**src/rtl/addr_decoding_prog_pkg.sv**
```systemverilog
// ============================================================================
// Module      : addr_decoding_pkg
// Description : Shared constants for the MIPS program-memory address decoder.
//               Defines the address width and the default program window.
// Revision    : 1.0 - initial release
// ============================================================================
`default_nettype none

package addr_decoding_pkg;

  // CPU byte address width shared by all memory decoders
  localparam int ADDR_W = 32;

  // Default program-memory window: 0x31B0..0x35AF
  localparam logic [ADDR_W-1:0] PROG_BASE_ADDR = 32'h0000_31B0;
  localparam int                PROG_WIN_BYTES = 1024;
  localparam int                PROG_OFF_W     = 10;

endpackage : addr_decoding_pkg

`default_nettype wire

```
**src/rtl/addr_decoding_prog_if.sv**
```systemverilog
// ============================================================================
// Module      : addr_decoding_prog_if
// Description : Bus between the fetch stage and the program-memory decoder.
//               The fetch side (master) drives the byte address; the decoder
//               (slave) returns the chip select and the byte offset.
//               Optional macro: ADDR_DECODING_PROG_ALIGN_CHECK_EN adds
//               misalign_p.
// Revision    : 1.0 - initial release
// ============================================================================
`default_nettype none

interface addr_decoding_prog_if
  import addr_decoding_pkg::*;
#(
  parameter int OUT_W = PROG_OFF_W
);

  logic [ADDR_W-1:0] address_in;
  logic              cs_p;
  logic [OUT_W-1:0]  address_out;
`ifdef ADDR_DECODING_PROG_ALIGN_CHECK_EN
  logic              misalign_p;
`endif

`ifdef ADDR_DECODING_PROG_ALIGN_CHECK_EN
  modport master (output address_in, input  cs_p, input  address_out, input  misalign_p);
  modport slave  (input  address_in, output cs_p, output address_out, output misalign_p);
`else
  modport master (output address_in, input  cs_p, input  address_out);
  modport slave  (input  address_in, output cs_p, output address_out);
`endif

endinterface : addr_decoding_prog_if

`default_nettype wire

```
**src/rtl/addr_decoding_prog_range_cmp.sv**
```systemverilog
// ============================================================================
// Module      : addr_range_cmp
// Description : Combinational window compare. Flags an address inside
//               [BASE, BASE+SIZE-1] and returns its byte offset from BASE.
//               The upper bound is held in ADDR_W+1 bits so a window that
//               ends at the top of the address space does not wrap.
// Revision    : 1.0 - initial release
// ============================================================================
`default_nettype none

module addr_range_cmp
  import addr_decoding_pkg::*;
#(
  parameter logic [ADDR_W-1:0] BASE  = PROG_BASE_ADDR,
  parameter int                SIZE  = PROG_WIN_BYTES,
  parameter int                OFF_W = PROG_OFF_W
) (
  input  wire logic [ADDR_W-1:0] addr,
  output logic                   hit,
  output logic [OFF_W-1:0]       offset
);

  localparam logic [ADDR_W:0] c_first = {1'b0, BASE};
  localparam logic [ADDR_W:0] c_last  = c_first + (ADDR_W+1)'(SIZE) - (ADDR_W+1)'(1);

  logic [ADDR_W:0] w_addr_ext;

  assign w_addr_ext = {1'b0, addr};

  // Unsigned range test; offset only needs the low bits of the subtraction
  always_comb begin
    hit    = (w_addr_ext >= c_first) && (w_addr_ext <= c_last);
    offset = addr[OFF_W-1:0] - BASE[OFF_W-1:0];
  end

endmodule : addr_range_cmp

`default_nettype wire

```
**src/rtl/addr_decoding_prog.sv**
```systemverilog
// ============================================================================
// Module      : addr_decoding_prog
// Description : Program-memory address decoder. Registers the chip select
//               and the byte offset of the instruction address one clock
//               after it is presented. Misses drive cs_p=0 and offset 0.
//               Optional macro: ADDR_DECODING_PROG_ALIGN_CHECK_EN - flags
//               in-window addresses that are not word aligned on misalign_p
//               and suppresses their chip select.
// Revision    : 1.0 - initial release
// ============================================================================
`default_nettype none

module addr_decoding_prog
  import addr_decoding_pkg::*;
#(
  parameter logic [ADDR_W-1:0] BASE_ADDR = PROG_BASE_ADDR,
  parameter int                WIN_BYTES = PROG_WIN_BYTES,
  parameter int                OUT_W     = PROG_OFF_W
) (
  input  wire logic           clk,
  input  wire logic           rst_n,
  addr_decoding_prog_if.slave bus
);

  logic             w_hit;
  logic [OUT_W-1:0] w_offset;

  logic             cs_p_d, cs_p_q;
  logic [OUT_W-1:0] address_out_d, address_out_q;

  addr_range_cmp #(
    .BASE  (BASE_ADDR),
    .SIZE  (WIN_BYTES),
    .OFF_W (OUT_W)
  ) u_range_cmp (
    .addr   (bus.address_in),
    .hit    (w_hit),
    .offset (w_offset)
  );

`ifdef ADDR_DECODING_PROG_ALIGN_CHECK_EN
  logic misalign_p_d, misalign_p_q;

  // Next outputs: an unaligned hit raises misalign and drops the select
  always_comb begin
    misalign_p_d  = w_hit && (bus.address_in[1:0] != 2'b00);
    cs_p_d        = w_hit && !misalign_p_d;
    address_out_d = cs_p_d ? w_offset : '0;
  end

  // Output registers with asynchronous clear
  always_ff @(posedge clk or negedge rst_n) begin
    if (!rst_n) begin
      cs_p_q        <= 1'b0;
      address_out_q <= '0;
      misalign_p_q  <= 1'b0;
    end else begin
      cs_p_q        <= cs_p_d;
      address_out_q <= address_out_d;
      misalign_p_q  <= misalign_p_d;
    end
  end

  assign bus.misalign_p = misalign_p_q;
`else
  // Next outputs: any hit, aligned or not, selects with its byte offset
  always_comb begin
    cs_p_d        = w_hit;
    address_out_d = w_hit ? w_offset : '0;
  end

  // Output registers with asynchronous clear
  always_ff @(posedge clk or negedge rst_n) begin
    if (!rst_n) begin
      cs_p_q        <= 1'b0;
      address_out_q <= '0;
    end else begin
      cs_p_q        <= cs_p_d;
      address_out_q <= address_out_d;
    end
  end
`endif

  assign bus.cs_p        = cs_p_q;
  assign bus.address_out = address_out_q;

endmodule : addr_decoding_prog

`default_nettype wire

```
**src/flat_wrapper.sv**
```systemverilog
// flat-port wrapper written by rule: the top's interface ports become plain ports
module addr_decoding_prog_flat import addr_decoding_pkg::*;
#(
  parameter logic [ADDR_W-1:0] BASE_ADDR = PROG_BASE_ADDR,
  parameter int                WIN_BYTES = PROG_WIN_BYTES,
  parameter int                OUT_W     = PROG_OFF_W
)
  (clk, rst_n, bus_address_in, bus_cs_p, bus_address_out);
  addr_decoding_prog_if #(.OUT_W(OUT_W)) bus_i ();
  input  wire logic clk;
  input  wire logic rst_n;
  input wire logic [$bits(bus_i.address_in)-1:0] bus_address_in;
  output wire logic [$bits(bus_i.cs_p)-1:0] bus_cs_p;
  output wire logic [$bits(bus_i.address_out)-1:0] bus_address_out;
  assign bus_i.address_in = bus_address_in;
  assign bus_cs_p = bus_i.cs_p;
  assign bus_address_out = bus_i.address_out;
  addr_decoding_prog #(.BASE_ADDR(BASE_ADDR), .WIN_BYTES(WIN_BYTES), .OUT_W(OUT_W)) u_core (.clk(clk), .rst_n(rst_n), .bus(bus_i));
endmodule
```
**config.mk**
```make
export PLATFORM = ihp-sg13g2
export DESIGN_NAME = addr_decoding_prog_flat
export DESIGN_NICKNAME = d
export VERILOG_FILES = /design/src/rtl/addr_decoding_prog_pkg.sv /design/src/rtl/addr_decoding_prog_if.sv /design/src/rtl/addr_decoding_prog_range_cmp.sv /design/src/rtl/addr_decoding_prog.sv /design/src/flat_wrapper.sv
export SDC_FILE = /design/constraint.sdc
export NUM_CORES = 1
export LEC_CHECK = 0
export ABC_AREA = 1
export BUFFER_PORTS_ARGS = -buffer_cell sg13g2_buf_2
export CORE_AREA = 24 24 87 90
export DETAILED_ROUTE_END_ITERATION = 16
export DIE_AREA = 0 0 111 114
export PLACE_DENSITY_LB_ADDON = 0.12
export SLEW_MARGIN = 20
export SYNTH_ARGS = -nofsm -noshare
export SYNTH_HDL_FRONTEND = slang
export SYNTH_HIERARCHICAL = 1
export SYNTH_SLANG_ARGS = --single-unit
```
**constraint.sdc**
```tcl
create_clock -name clk -period 0.9 [get_ports clk]
set_input_delay 0.09 -clock clk [delete_from_list [all_inputs] [get_ports clk]]
set_output_delay 0.09 -clock clk [all_outputs]
set_load 0.1 [all_outputs]
```
---- After elaboration in Yosys (flattened, before gate mapping) ----
Index checks and enable logic that the tools add are counted.
word-level totals
  output and inout port bits .............. 11
  logic and storage cells ................. 7
  register bits after elaboration ......... 11
  bits of input ports ..................... 34
operators by class
  reduce and logical (&&, ||, !) cells .... 1
  add/subtract/negate cells ............... 1
  order comparisons ....................... 2
  muxes and demuxes ....................... 1
operator list
  operator                                                                               number
  32-bit by 14-bit greater-or-equal comparator with 1-bit output, second input constant  1
  32-bit by 14-bit less-or-equal comparator with 1-bit output, second input constant     1
  10-bit 2-to-1 mux                                                                      1
  10-bit by 9-bit subtractor with 10-bit output, second input constant                   1
  1-bit logical AND                                                                      1

---- Logic depth before layout (Yosys ltp) ----
Gate-level depths: netlist (run 1).
  word-level depth ........................ 3
  depth in mapped cells ................... 11
  mapped depth without buffers ............ 10

---- Hierarchy ----
Netlist (run 1), hierarchy kept.
by module, submodules not included
  module              area each (um^2)  instances  seq. area each (um^2)  cells each
  addr_decoding_prog  765.7             1          538.9                  32
  addr_range_cmp      370.1             1          0.0                    46

---- Worst setup path before layout (run 1) ----
OpenSTA, ideal clock, no wires.
  path type ............................... input to register
  from .................................... input port bus_address_in[5]
  to ...................................... register u_core.address_out_q[9] (netlist: u_core/bus.address_out[9])
  buffers on the path ..................... 1
  cell stages on the path ................. 9
  required time ........................... 786 ps
  data arrival time ....................... 754 ps
  slack ................................... 32 ps
  cell sequence ........................... nand2_2 > nand2_2 > nand3_1 > nand3_1 > nand2_1 > nor2b_1 > buf_16 > nand2_2 > inv_2
on the way
  longest elaborated chain between the ends .. 3
RTL lines
  item                                                                                                                                           line                                RTL
  start: declaration                                                                                                                             flat_wrapper.sv:12                  input wire logic [$bits(bus_i.address_in)-1:0] bus_address_in;
  32-bit by 14-bit greater-or-equal comparator with 1-bit output or 32-bit by 14-bit less-or-equal comparator with 1-bit output (tied branches)  addr_decoding_prog_range_cmp.sv:32  hit = (w_addr_ext >= c_first) && (w_addr_ext <= c_last);
  1-bit logical AND (*)                                                                                                                          addr_decoding_prog_range_cmp.sv:32
  via u_core.cs_p_d                                                                                                                              addr_decoding_prog.sv:28            logic cs_p_d, cs_p_q;
  10-bit 2-to-1 mux (*)                                                                                                                          addr_decoding_prog.sv:69            address_out_d = w_hit ? w_offset : '0;
  via u_core.address_out_d[9]                                                                                                                    addr_decoding_prog.sv:29            logic [OUT_W-1:0] address_out_d, address_out_q;
  end signal: assignment                                                                                                                         addr_decoding_prog.sv:79            address_out_q <= address_out_d;
  end: declaration                                                                                                                               addr_decoding_prog.sv:29
Mark *: on every way through the listed nets, which the timed path passes. The rest lies on a longest branch.

---- Final worst setup path (run 1) ----
  from .................................... input port bus_address_in[31]
  to ...................................... register u_core.address_out_q[4] (netlist: u_core/bus.address_out[4])
The elaborated chain is that of the path after synthesis.

==> results of run 1 <==
-- synthesized netlist by cell type, drive strengths merged --
master  instances  area (um^2)
nand2          22          203
inv            19          123
dfrbpq         11          539
nor2            9         65.3
buf             5         74.4
nor2b           3         27.2
nand3           2         18.1
xnor2           2         29.0
xor2            2         29.0
a21oi           1         9.07
nor3            1         9.07
or2             1         9.07
-- power breakdown --
group | internal, mW | switching [mW]
clock | 0.0697 | 0.0921
sequential | 0.656 | 0.0000000225
combinational | 0.0581 | 0.0407
total | 0.783 | 0.133
-- final timing paths --
kind / from / to / slack [ns] / cells after the start
min: bus_address_in[0] / u_core/bus.address_out[0]$_DFF_PN0_ / 0.07 / 3
min in group asynchronous: rst_n / u_core/bus.address_out[3]$_DFF_PN0_ / 0.12 / 1
max in group asynchronous: rst_n / u_core/bus.address_out[8]$_DFF_PN0_ / 0.59 / 2
max: bus_address_in[31] / u_core/bus.address_out[4]$_DFF_PN0_ / 0.13 / 11
-- state kept, by name (all words and copies together), names as in the netlist --
name and count:
u_core/bus.cs_p 1, u_core/bus.address_out 10
-- critical path: stages --
cell and delay, ns:
buf_2 0.06, nor2_1 0.07, nand2_1 0.06, nor2_1 0.07
nand2_1 0.06, nor2b_1 0.07, nand2_1 0.07, nor2b_2 0.08
buf_4 0.13, nand2_2 0.05, inv_2 0.02
-- cell type report --
class / count / area share (%)
Sequential cell: 11 / 34.3
Timing Repair Buffer: 52 / 30.1
Inverter: 19 / 7.85
Clock inverter: 1 / 0.346
Clock buffer: 3 / 1.73
Multi-Input combinational cell: 43 / 25.6
-- repair_timing --
action,CTS,global route
setup buffers,0,0
resized for setup,0,3
endpoints found under the hold margin,0,0
endpoints found under the setup margin,0,9
-- cells by family (layout without fill, tap and decap cells) --
group                     Yosys count  in the layout  share of synthesized area (%)
AOI/OAI and AO/OA                   1              1                          0.799
xor gates and xnor gates            4              4                           5.11
buffers and inverters              24             75                           17.4
DFF                                11             11                           47.4
and+or+nand+nor                    38             38                           29.2
-- metal layers --
metal   up-vias  GRT usage [%]  wire length, um
Metal1      326              -                -
Metal4        0              0                0
Metal5        -              0                0
Metal2      208           6.17             1130
Metal3        0           5.43             1430
-- stage by stage --
step / power, mW / instances / setup TNS, ns
6_report: 0.916 / 129 / 0
5_1_grt: 0.946 / 129 / -0.0616
4_1_cts: 0.920 / 129 / 0
3_5_place_dp: 0.766 / 125 / -0.963
3_3_place_gp: 0.764 / 125 / -0.795
2_1_floorplan: 0.705 / 78 / 0
-- cell usage in the layout, fill, tap and decap left out --
cell type	Yosys	final
buf_4	0	2
inv_1	8	9
buf_1	4	5
nor2b_1	3	2
nand2_2	12	12
nand2_1	10	10
nor3_1	1	1
inv_2	11	11
a21oi_1	1	1
xnor2_1	2	2
nand3_1	2	2
dfrbpq_1	11	11
nor2b_2	0	1
or2_1	1	1
buf_2	0	48
xor2_1	2	2
nor2_1	9	9
==> summary.md, run 1 <==
| Metric | Value |
|---|---|
| Status | `finished, final reports clean` |
| Fin. Hold Viols | `0` |
| Max Freq | `approximately 1300 MHz` |
| Register Area | `around 540 um^2` |
| RePlAce Congestion | `around 0.56` |
| Hold Crit Class | `in2reg` |
| Overall die width | `111 um` |
| Setup-failing EPs final | `0` |
| First-pass GRT wire length | `3900 um` |
| Post-Syn Area | `0.00114 mm^2` |
| Clock Path Buffers | `2` |
| H-tree levels | `1` |
| Total iterations of the first detailed-routing run | `3` |
| Post-placement setup slack | `-0.107 ns` |
| Tapcells | `0` |
| Routed WL | `2560 um` |
| Max_slew headroom | `91.0%` |
| Antenna violations before repair | `0` |
| Max cap viols | `0` |
| TritonCTS Sinks | `11` |
| Layout cell share with drive strength beyond 1 | `57.4%` |
| Finished Core Util | `41.3%` |
| Startpoint Class | `input port` |
| Crit path capture type | `flop` |
| Max-fanout violation count | `0` |
| Highest ir drop seen on vdd | `1.62 mV` |
| Fin area | `between 0.0015 and 0.002 mm^2` |
| Yosys warns | `5` |
| Core area | `0.00380 mm^2` |
| Initial core utilization | `between 20% and 30%` |
| Post-Syn Instances | `78` |
| Area taken by multi-input logic gates | `403 um^2` |
| Clk root buf | `buf_2` |
| Worst-margin pin slew | `0.226 ns` |
| Placed Area | `around 0.0015 mm^2` |
| Power per Cell Area | `583 mW/mm^2` |
| Via density per instance | `4.14` |
| Crit share post-route | `86.0%` |
| Tot GR Track Use | `2.88%` |
| ANT nets after route | `0` |
| Reg clk slew, reported paths | `0.06 ns` |
| Vias in the first global route | `599` |
| Slew Viols, Final | `0` |
| Lkg Pwr | `between 100 and 150 nW` |
| Sequential area share after synthesis | `47.4%` |
| RSZ-0062 raised after global routing | `true` |
| Filler instances | `~260` |
| Die footprint | `0.0127 mm^2` |
| Syn Area/Cell | `14.6 um^2` |
| Routed WL per cell | `19.9 um` |
| Die height | `114 um` |
| DRT iter0 DRCs | `9` |
| Port Buf Inserts | `44` |
| Residual DRC | `0` |
| Largest net degree at the start of global routing | `9` |
| CTS Buf Count | `3` |
| Syn nets | `roughly 110` |
| #FFs+latches synth | `11` |
| Crit Path Max Fanout | `5` |
| CTS tree | `done` |
| Gr ovfl total | `0` |
| Setup ws final | `between 0.1 and 0.15 ns` |
| Synth-to-Final Area Change | `38.3%` |
| ANT cells | `0` |
| Tmin final | `0.774 ns` |
| Top-Level Pins | `45` |
| # hold bufs at CTS | `0` |
| Site row count | `16` |
| Critical path arrival | `0.83 ns` |
| # nets final | `~160` |
| Fin Hold WS | `0.0677 ns` |
| DR vias | `~530` |
| Critical setup path kind | `in2reg` |
| Critical path data required time | `roughly 0.95 ns` |
| Post-DP HPWL | `2340 um` |
| Distinct cell type count after synthesis | `15` |
No activity file was read; power rests on OpenSTA's default activity.
==> inputs of run 2 (changes only) <==
SYNTH_HIERARCHICAL = not set   (was 1)
==> run 2 against run 1 <==
Net effect:
- critical path depth shrank 2
- critical endpoint is now u_core.bus.address_out[2]$_DFF_PN0_
- design area fell by 1.5%
- clock power is 4% higher
==> summary.md, run 2 <==
| Metric | Value |
|---|---|
| Crit Path Max Fanout | `4` |
| RSZ-0062 raised after global routing | `false` |
| DR vias | `541` |
| CTS tree | `done` |
| Clock Path Buffers | `2` |
| Power per Cell Area | `about 600 mW/mm^2` |
| # hold bufs at CTS | `0` |
| Initial core utilization | `28.8%` |
| Max_slew headroom | `91.2%` |
| Share of the synthesized area in the top cell type | `49.3%` |
| Tapcells | `0` |
| ANT cells | `0` |
| Postcts setup bufs | `0` |
| RePlAce Congestion | `0.571` |
| Routed WL per cell | `about 22 um` |
| Post-DP HPWL | `roughly 2400 um` |
| Startpoint Class | `input port` |
| Max FFs per register | `10` |
| Cell with the most instances after synthesis | `inv_1` |
| Via density per instance | `4.47` |
| Status | `finished, final reports clean` |
| GRT Metal4 Usage | `0%` |
| Worst-margin pin slew | `0.220 ns` |
| DRT iter0 DRCs | `34` |
| Hold-critical path depth | `3` |
| Syn Area/Cell | `about 16 um^2` |
| Largest net degree at the start of global routing | `9` |
| Overall die width | `~110 um` |
| ANT nets after route | `0` |
| Total iterations of the first detailed-routing run | `2` |
| Gr busiest metal | `Metal2` |
| Crit share post-route | `between 70% and 80%` |
| Reg clk slew, reported paths | `0.06 ns` |
| Lkg Pwr | `146 nW` |
| Syn nets | `101` |
| Post-synth top cells | `12 x inv_1, 11 x dfrbpq_1, 10 x nor2_1` |
| Residual DRC | `0` |
| Critical path arrival | `0.71 ns` |
| Tot Pwr | `roughly 0.93 mW` |
| First-pass GRT wire length | `4240 um` |
| Max-fanout violation count | `0` |
| Post-Syn Area | `approximately 0.0011 mm^2` |
| Area contributors post-synth | `dfrbpq_1 49%, nor3_2 13%, nor2_1 6.6%, inv_1 6.0%, xnor2_1 5.3%` |
| H-tree levels | `1` |
| Highest ir drop seen on vdd | `2.04 mV` |
| Synth-to-Final Area Change | `41.5%` |
| CTS Buf Count | `3` |
| HP Start | `bus_address_in[0]` |
| Sequential area share after synthesis | `49.3%` |
| Core area | `0.00380 mm^2` |
| Routed WL | `2670 um` |
| Metal3 Usage GRT | `approximately 5.5%` |
| Fin. Hold Viols | `0` |
| Metal2 GRT Util | `under 10%` |
| Slew Viols, Final | `0` |
| Critical setup path kind | `in2reg` |
| Synth Flop Type | `dfrbpq_1` |
| # nets final | `156` |
| Die height | `114 um` |
| Gr ovfl total | `0` |
| Cell taking the most area after synthesis | `dfrbpq_1` |
| Top-Level Pins | `45` |
| #FFs+latches synth | `11` |
| Hold Path Sink | `u_core.bus.address_out[0]$_DFF_PN0_` |
| Commonest non-fill, non-tap cell in the layout | `buf_2` |
| Yosys warns | `1` |
| Tot GR Track Use | `3.16%` |
| Site row count | `16` |
| Clk root buf | `buf_2` |
| Max Freq | `1480 MHz` |
| Critical path data required time | `0.94 ns` |
| Post-Syn Instances | `67` |
| Antenna violations before repair | `0` |
| TritonCTS Sinks | `11` |
| Max cap viols | `0` |
| Crit path capture type | `flop` |
| Layout cell share with drive strength beyond 1 | `51.2%` |
| Distinct cell type count after synthesis | `14` |
| Setup-failing EPs final | `0` |
| Die footprint | `around 0.013 mm^2` |
| Vias in the first global route | `635` |
| Most frequent cells in the layout | `49 x buf_2, 13 x inv_1, 11 x dfrbpq_1` |
| Cts repair resizes | `0` |
| Tmin final | `0.678 ns` |
| Port Buf Inserts | `44` |
| Hold Crit Class | `in2reg` |
| Setup_tns | `0 ns` |
-- run 2: changes by cell type in the layout (fill, tap and decap cells not counted), sizes merged --
cell	delta
nor2b	-2
nand2	-12
nor2	+1
xor2	-2
a21oi	+1
xnor2	+2
nor3	+10
nand2b	+1
inv	-7
-- run 2: power breakdown --
group	internal, mW	switching (mW)
clock network	0.0699	0.0989
registers	0.655	0.0000000210
logic	0.0568	0.0475
total	0.781	0.146
-- run 2: how the worst max path moves through the flow --
stage / startpoint / end / slack (ns) / cells after the start
5_1_grt: bus_address_in[14] / u_core.bus.address_out[2]$_DFF_PN0_ / 0.13 / 9
2_1_floorplan: bus_address_in[5] / u_core.bus.address_out[7]$_DFF_PN0_ / 0.16 / 6
4_1_cts: bus_address_in[15] / u_core.bus.address_out[2]$_DFF_PN0_ / 0.21 / 9
3_5_place_dp: bus_address_in[15] / u_core.bus.address_out[2]$_DFF_PN0_ / 0.03 / 9
6_report: bus_address_in[15] / u_core.bus.address_out[2]$_DFF_PN0_ / 0.22 / 9
3_3_place_gp: bus_address_in[15] / u_core.bus.address_out[2]$_DFF_PN0_ / 0.03 / 9
-- run 2: critical path: stages --
cell and delay [ns]:
buf_2 0.06, nor2_1 0.06, nand2_1 0.06, nor2_1 0.07, nand2_1 0.06, nor2b_1 0.08
nand2_2 0.08, buf_2 0.10, nor3_2 0.07
-- run 2: final cells by class --
type,count,area (um^2)
Fill cell,256,2260
Inverter,12,65.3
Multi-Input combinational cell,42,443
Clock inverter,1,5.44
Sequential cell,11,539
Clock buffer,3,27.2
Timing Repair Buffer,52,468
-- run 2: per-stage QoR --
stage	cell area, um^2	util (%)	hold slack, ns	setup WS (ns)	std cells
CTS	1550	40.7	0.0753	0.206	121
detailed placement	1520	39.8	0.253	0.0325	117
global route	1550	40.7	0.0662	0.127	121
global placement	1520	39.8	0.257	0.0308	117
floorplan	1090	-	0.146	0.161	67
finish	1550	40.7	0.0808	0.222	121
-- run 2: routing by layer --
layer | share of wire [%] | wire length (um) | vias to the layer above
Metal1 | - | - | 322
Metal3 | 50 | 1330 | 2
Metal4 | 0.23 | 6 | 0
Metal2 | 50 | 1330 | 217
Metal5 | 0 | 0 | -
-- run 2: cells by family after synthesis --
logic type | Yosys count | share of synthesized area [%]
buffers and inverters | 14 | 10.3
AO/OA/AOI/OAI | 2 | 1.66
flip-flops | 11 | 49.3
AND/OR/NAND/NOR | 36 | 33.5
XOR/XNOR | 4 | 5.31
==> inputs of run 3 (changes only) <==
clock period = 0.8 ns   (was 0.9 ns; I/O delays follow)
==> run 3 against run 2 <==
Net effect:
- sequential power grew 13%
- largest cell class unchanged
- total power up 13%
- highest routed layer unchanged
- via count rose by 4.4%
- clock power grew 9%
- largest power group unchanged
- design area is 2.0% higher
==> summary.md, run 3 (synthesized netlist as in run 2, its figures left out) <==
| Metric | Value |
|---|---|
| Status | `finished, final reports clean` |
| Gr ovfl total | `0` |
| Sequential Power Share | `70.6%` |
| Largest net degree at the start of global routing | `7` |
| Clock Path Buffers | `2` |
| Post-DP HPWL | `between 2000 and 2500 um` |
| WL Metal4 | `34 um` |
| Sw Pwr | `0.160 mW` |
| Cts repair resizes | `0` |
| Port Buf Inserts | `44` |
| Crit share post-route | `between 80% and 90%` |
| Total iterations of the first detailed-routing run | `4` |
| Hold Crit Class | `in2reg` |
| Synth-to-Final Area Change | `44.3%` |
| ANT nets after route | `0` |
| Commonest non-fill, non-tap cell in the layout | `buf_2` |
| HP Start | `bus_address_in[2]` |
| Critical path arrival | `between 0.7 and 0.8 ns` |
| # hold bufs at CTS | `0` |
| Startpoint Class | `input port` |
| Max-fanout violation count | `0` |
| Filler instances | `253` |
| Hold-critical path depth | `3` |
| Worst-margin pin slew | `0.218 ns` |
| Die footprint | `0.0127 mm^2` |
| Tapcells | `0` |
| RePlAce Congestion | `around 0.58` |
| Max FFs per register | `10` |
| Overall die width | `111 um` |
| Metal2 GRT Util | `6.75%` |
| Max Freq | `1500 MHz` |
| Postcts setup bufs | `0` |
| Gate power share | `11.8%` |
| Core area | `0.00380 mm^2` |
| Lkg Pwr | `145 nW` |
| Die height | `114 um` |
| DR vias | `565` |
| DRT iter0 DRCs | `24` |
| Setup-failing EPs final | `0` |
| Initial core utilization | `between 20% and 30%` |
| Clk pwr share | `17.6%` |
| Crit path capture type | `flop` |
| Tot Pwr | `between 1 and 1.5 mW` |
| DR WL Metal3 | `around 1400 um` |
| Top-Level Pins | `45` |
| Site row count | `16` |
| Most frequent cells in the layout | `50 x buf_2, 13 x inv_1, 11 x dfrbpq_1` |
| Fin. Hold Viols | `0` |
| Slew Viols, Final | `0` |
| RSZ-0062 raised after global routing | `false` |
| Routed WL per cell | `between 20 and 25 um` |
| Int Pwr | `just under 0.9 mW` |
| Critical setup path kind | `in2reg` |
| Clk root buf | `buf_2` |
| Critical path data required time | `0.84 ns` |
| Residual DRC | `0` |
| ANT cells | `0` |
| Tot GR Track Use | `3.05%` |
| TritonCTS Sinks | `11` |
| CTS Buf Count | `3` |
| Sw Share | `15.4%` |
| Setup_tns | `0 ns` |
| Max cap viols | `0` |
| Gr busiest metal | `Metal2` |
| Antenna violations before repair | `0` |
| Reg clk slew, reported paths | `0.06 ns` |
| Via density per instance | `4.56` |
| Routed WL | `2710 um` |
| Tmin final | `0.668 ns` |
| CTS tree | `done` |
| Metal3 Usage GRT | `under 10%` |
| GRT Metal4 Usage | `0%` |
| Hold Path Sink | `u_core.bus.address_out[2]$_DFF_PN0_` |
| Highest ir drop seen on vdd | `2.05 mV` |
| # nets final | `159` |
| Layout cell share with drive strength beyond 1 | `51.6%` |
| First-pass GRT wire length | `4030 um` |
| Power per Cell Area | `approximately 660 mW/mm^2` |
| Crit Path Max Fanout | `6` |
| H-tree levels | `1` |
| Wire length on Metal2 | `around 1300 um` |
| Max_slew headroom | `91.3%` |
| Vias in the first global route | `654` |
-- run 3: cell types whose count changed in the layout (fill, tap and decap cells not counted), sizes merged --
cell	previous run	this run
buf	55	58
-- run 3: power by group through the flow --
stage	combinational (mW)	clock, mW	sequential, mW
after detailed placement	0.124	0	0.751
final	0.123	0.184	0.738
after floorplan	0.0488	0	0.751
after global placement	0.122	0	0.751
after CTS	0.125	0.190	0.737
after global routing	0.137	0.215	0.735
-- run 3: critical path: stages --
cell	delay [ns]
buf_2	0.06
nor2_1	0.06
nand2_1	0.06
nor2_1	0.07
nand2_1	0.06
nor2b_1	0.08
nand2_2	0.07
buf_4	0.10
nor3_2	0.07
-- run 3: cell type report --
cell class,instances,area (um^2),share of cell area [%]
Timing Repair Buffer,55,499,31.6
Sequential cell,11,539,34.1
Clock buffer,3,27.2,1.72
Clock inverter,1,5.44,0.345
Inverter,12,65.3,4.14
Multi-Input combinational cell,42,443,28.0
-- run 3: per-layer routing --
| layer | part of all wire, % | vias up |
|---|---|---|
| Metal1 | - | 326 |
| Metal2 | 48 | 237 |
| Metal3 | 51 | 2 |
| Metal4 | 1.3 | 0 |
| Metal5 | 0 | - |
-- run 3: worst max-delay path by stage --
stage / from / end / depth (start not counted)
floorplan: bus_address_in[5] / u_core.bus.address_out[7]$_DFF_PN0_ / 6
global placement: bus_address_in[15] / u_core.bus.address_out[8]$_DFF_PN0_ / 9
detailed placement: bus_address_in[15] / u_core.bus.address_out[8]$_DFF_PN0_ / 9
CTS: bus_address_in[15] / u_core.bus.address_out[8]$_DFF_PN0_ / 9
global route: bus_address_in[12] / u_core.bus.address_out[1]$_DFF_PN0_ / 10
finish: bus_address_in[15] / u_core.bus.address_out[8]$_DFF_PN0_ / 9
-- run 3: stage by stage --
stage | hold slack, ns | utilization [%] | cells | setup slack [ns] | area [um^2]
2_1_floorplan | 0.136 | - | 67 | 0.0707 | 1090
3_3_place_gp | 0.246 | 40.6 | 120 | -0.0597 | 1550
3_5_place_dp | 0.245 | 40.6 | 120 | -0.0540 | 1550
4_1_cts | 0.0681 | 41.5 | 124 | 0.117 | 1580
5_1_grt | 0.0573 | 41.5 | 124 | 0.0342 | 1580
6_report | 0.0702 | 41.5 | 124 | 0.132 | 1580
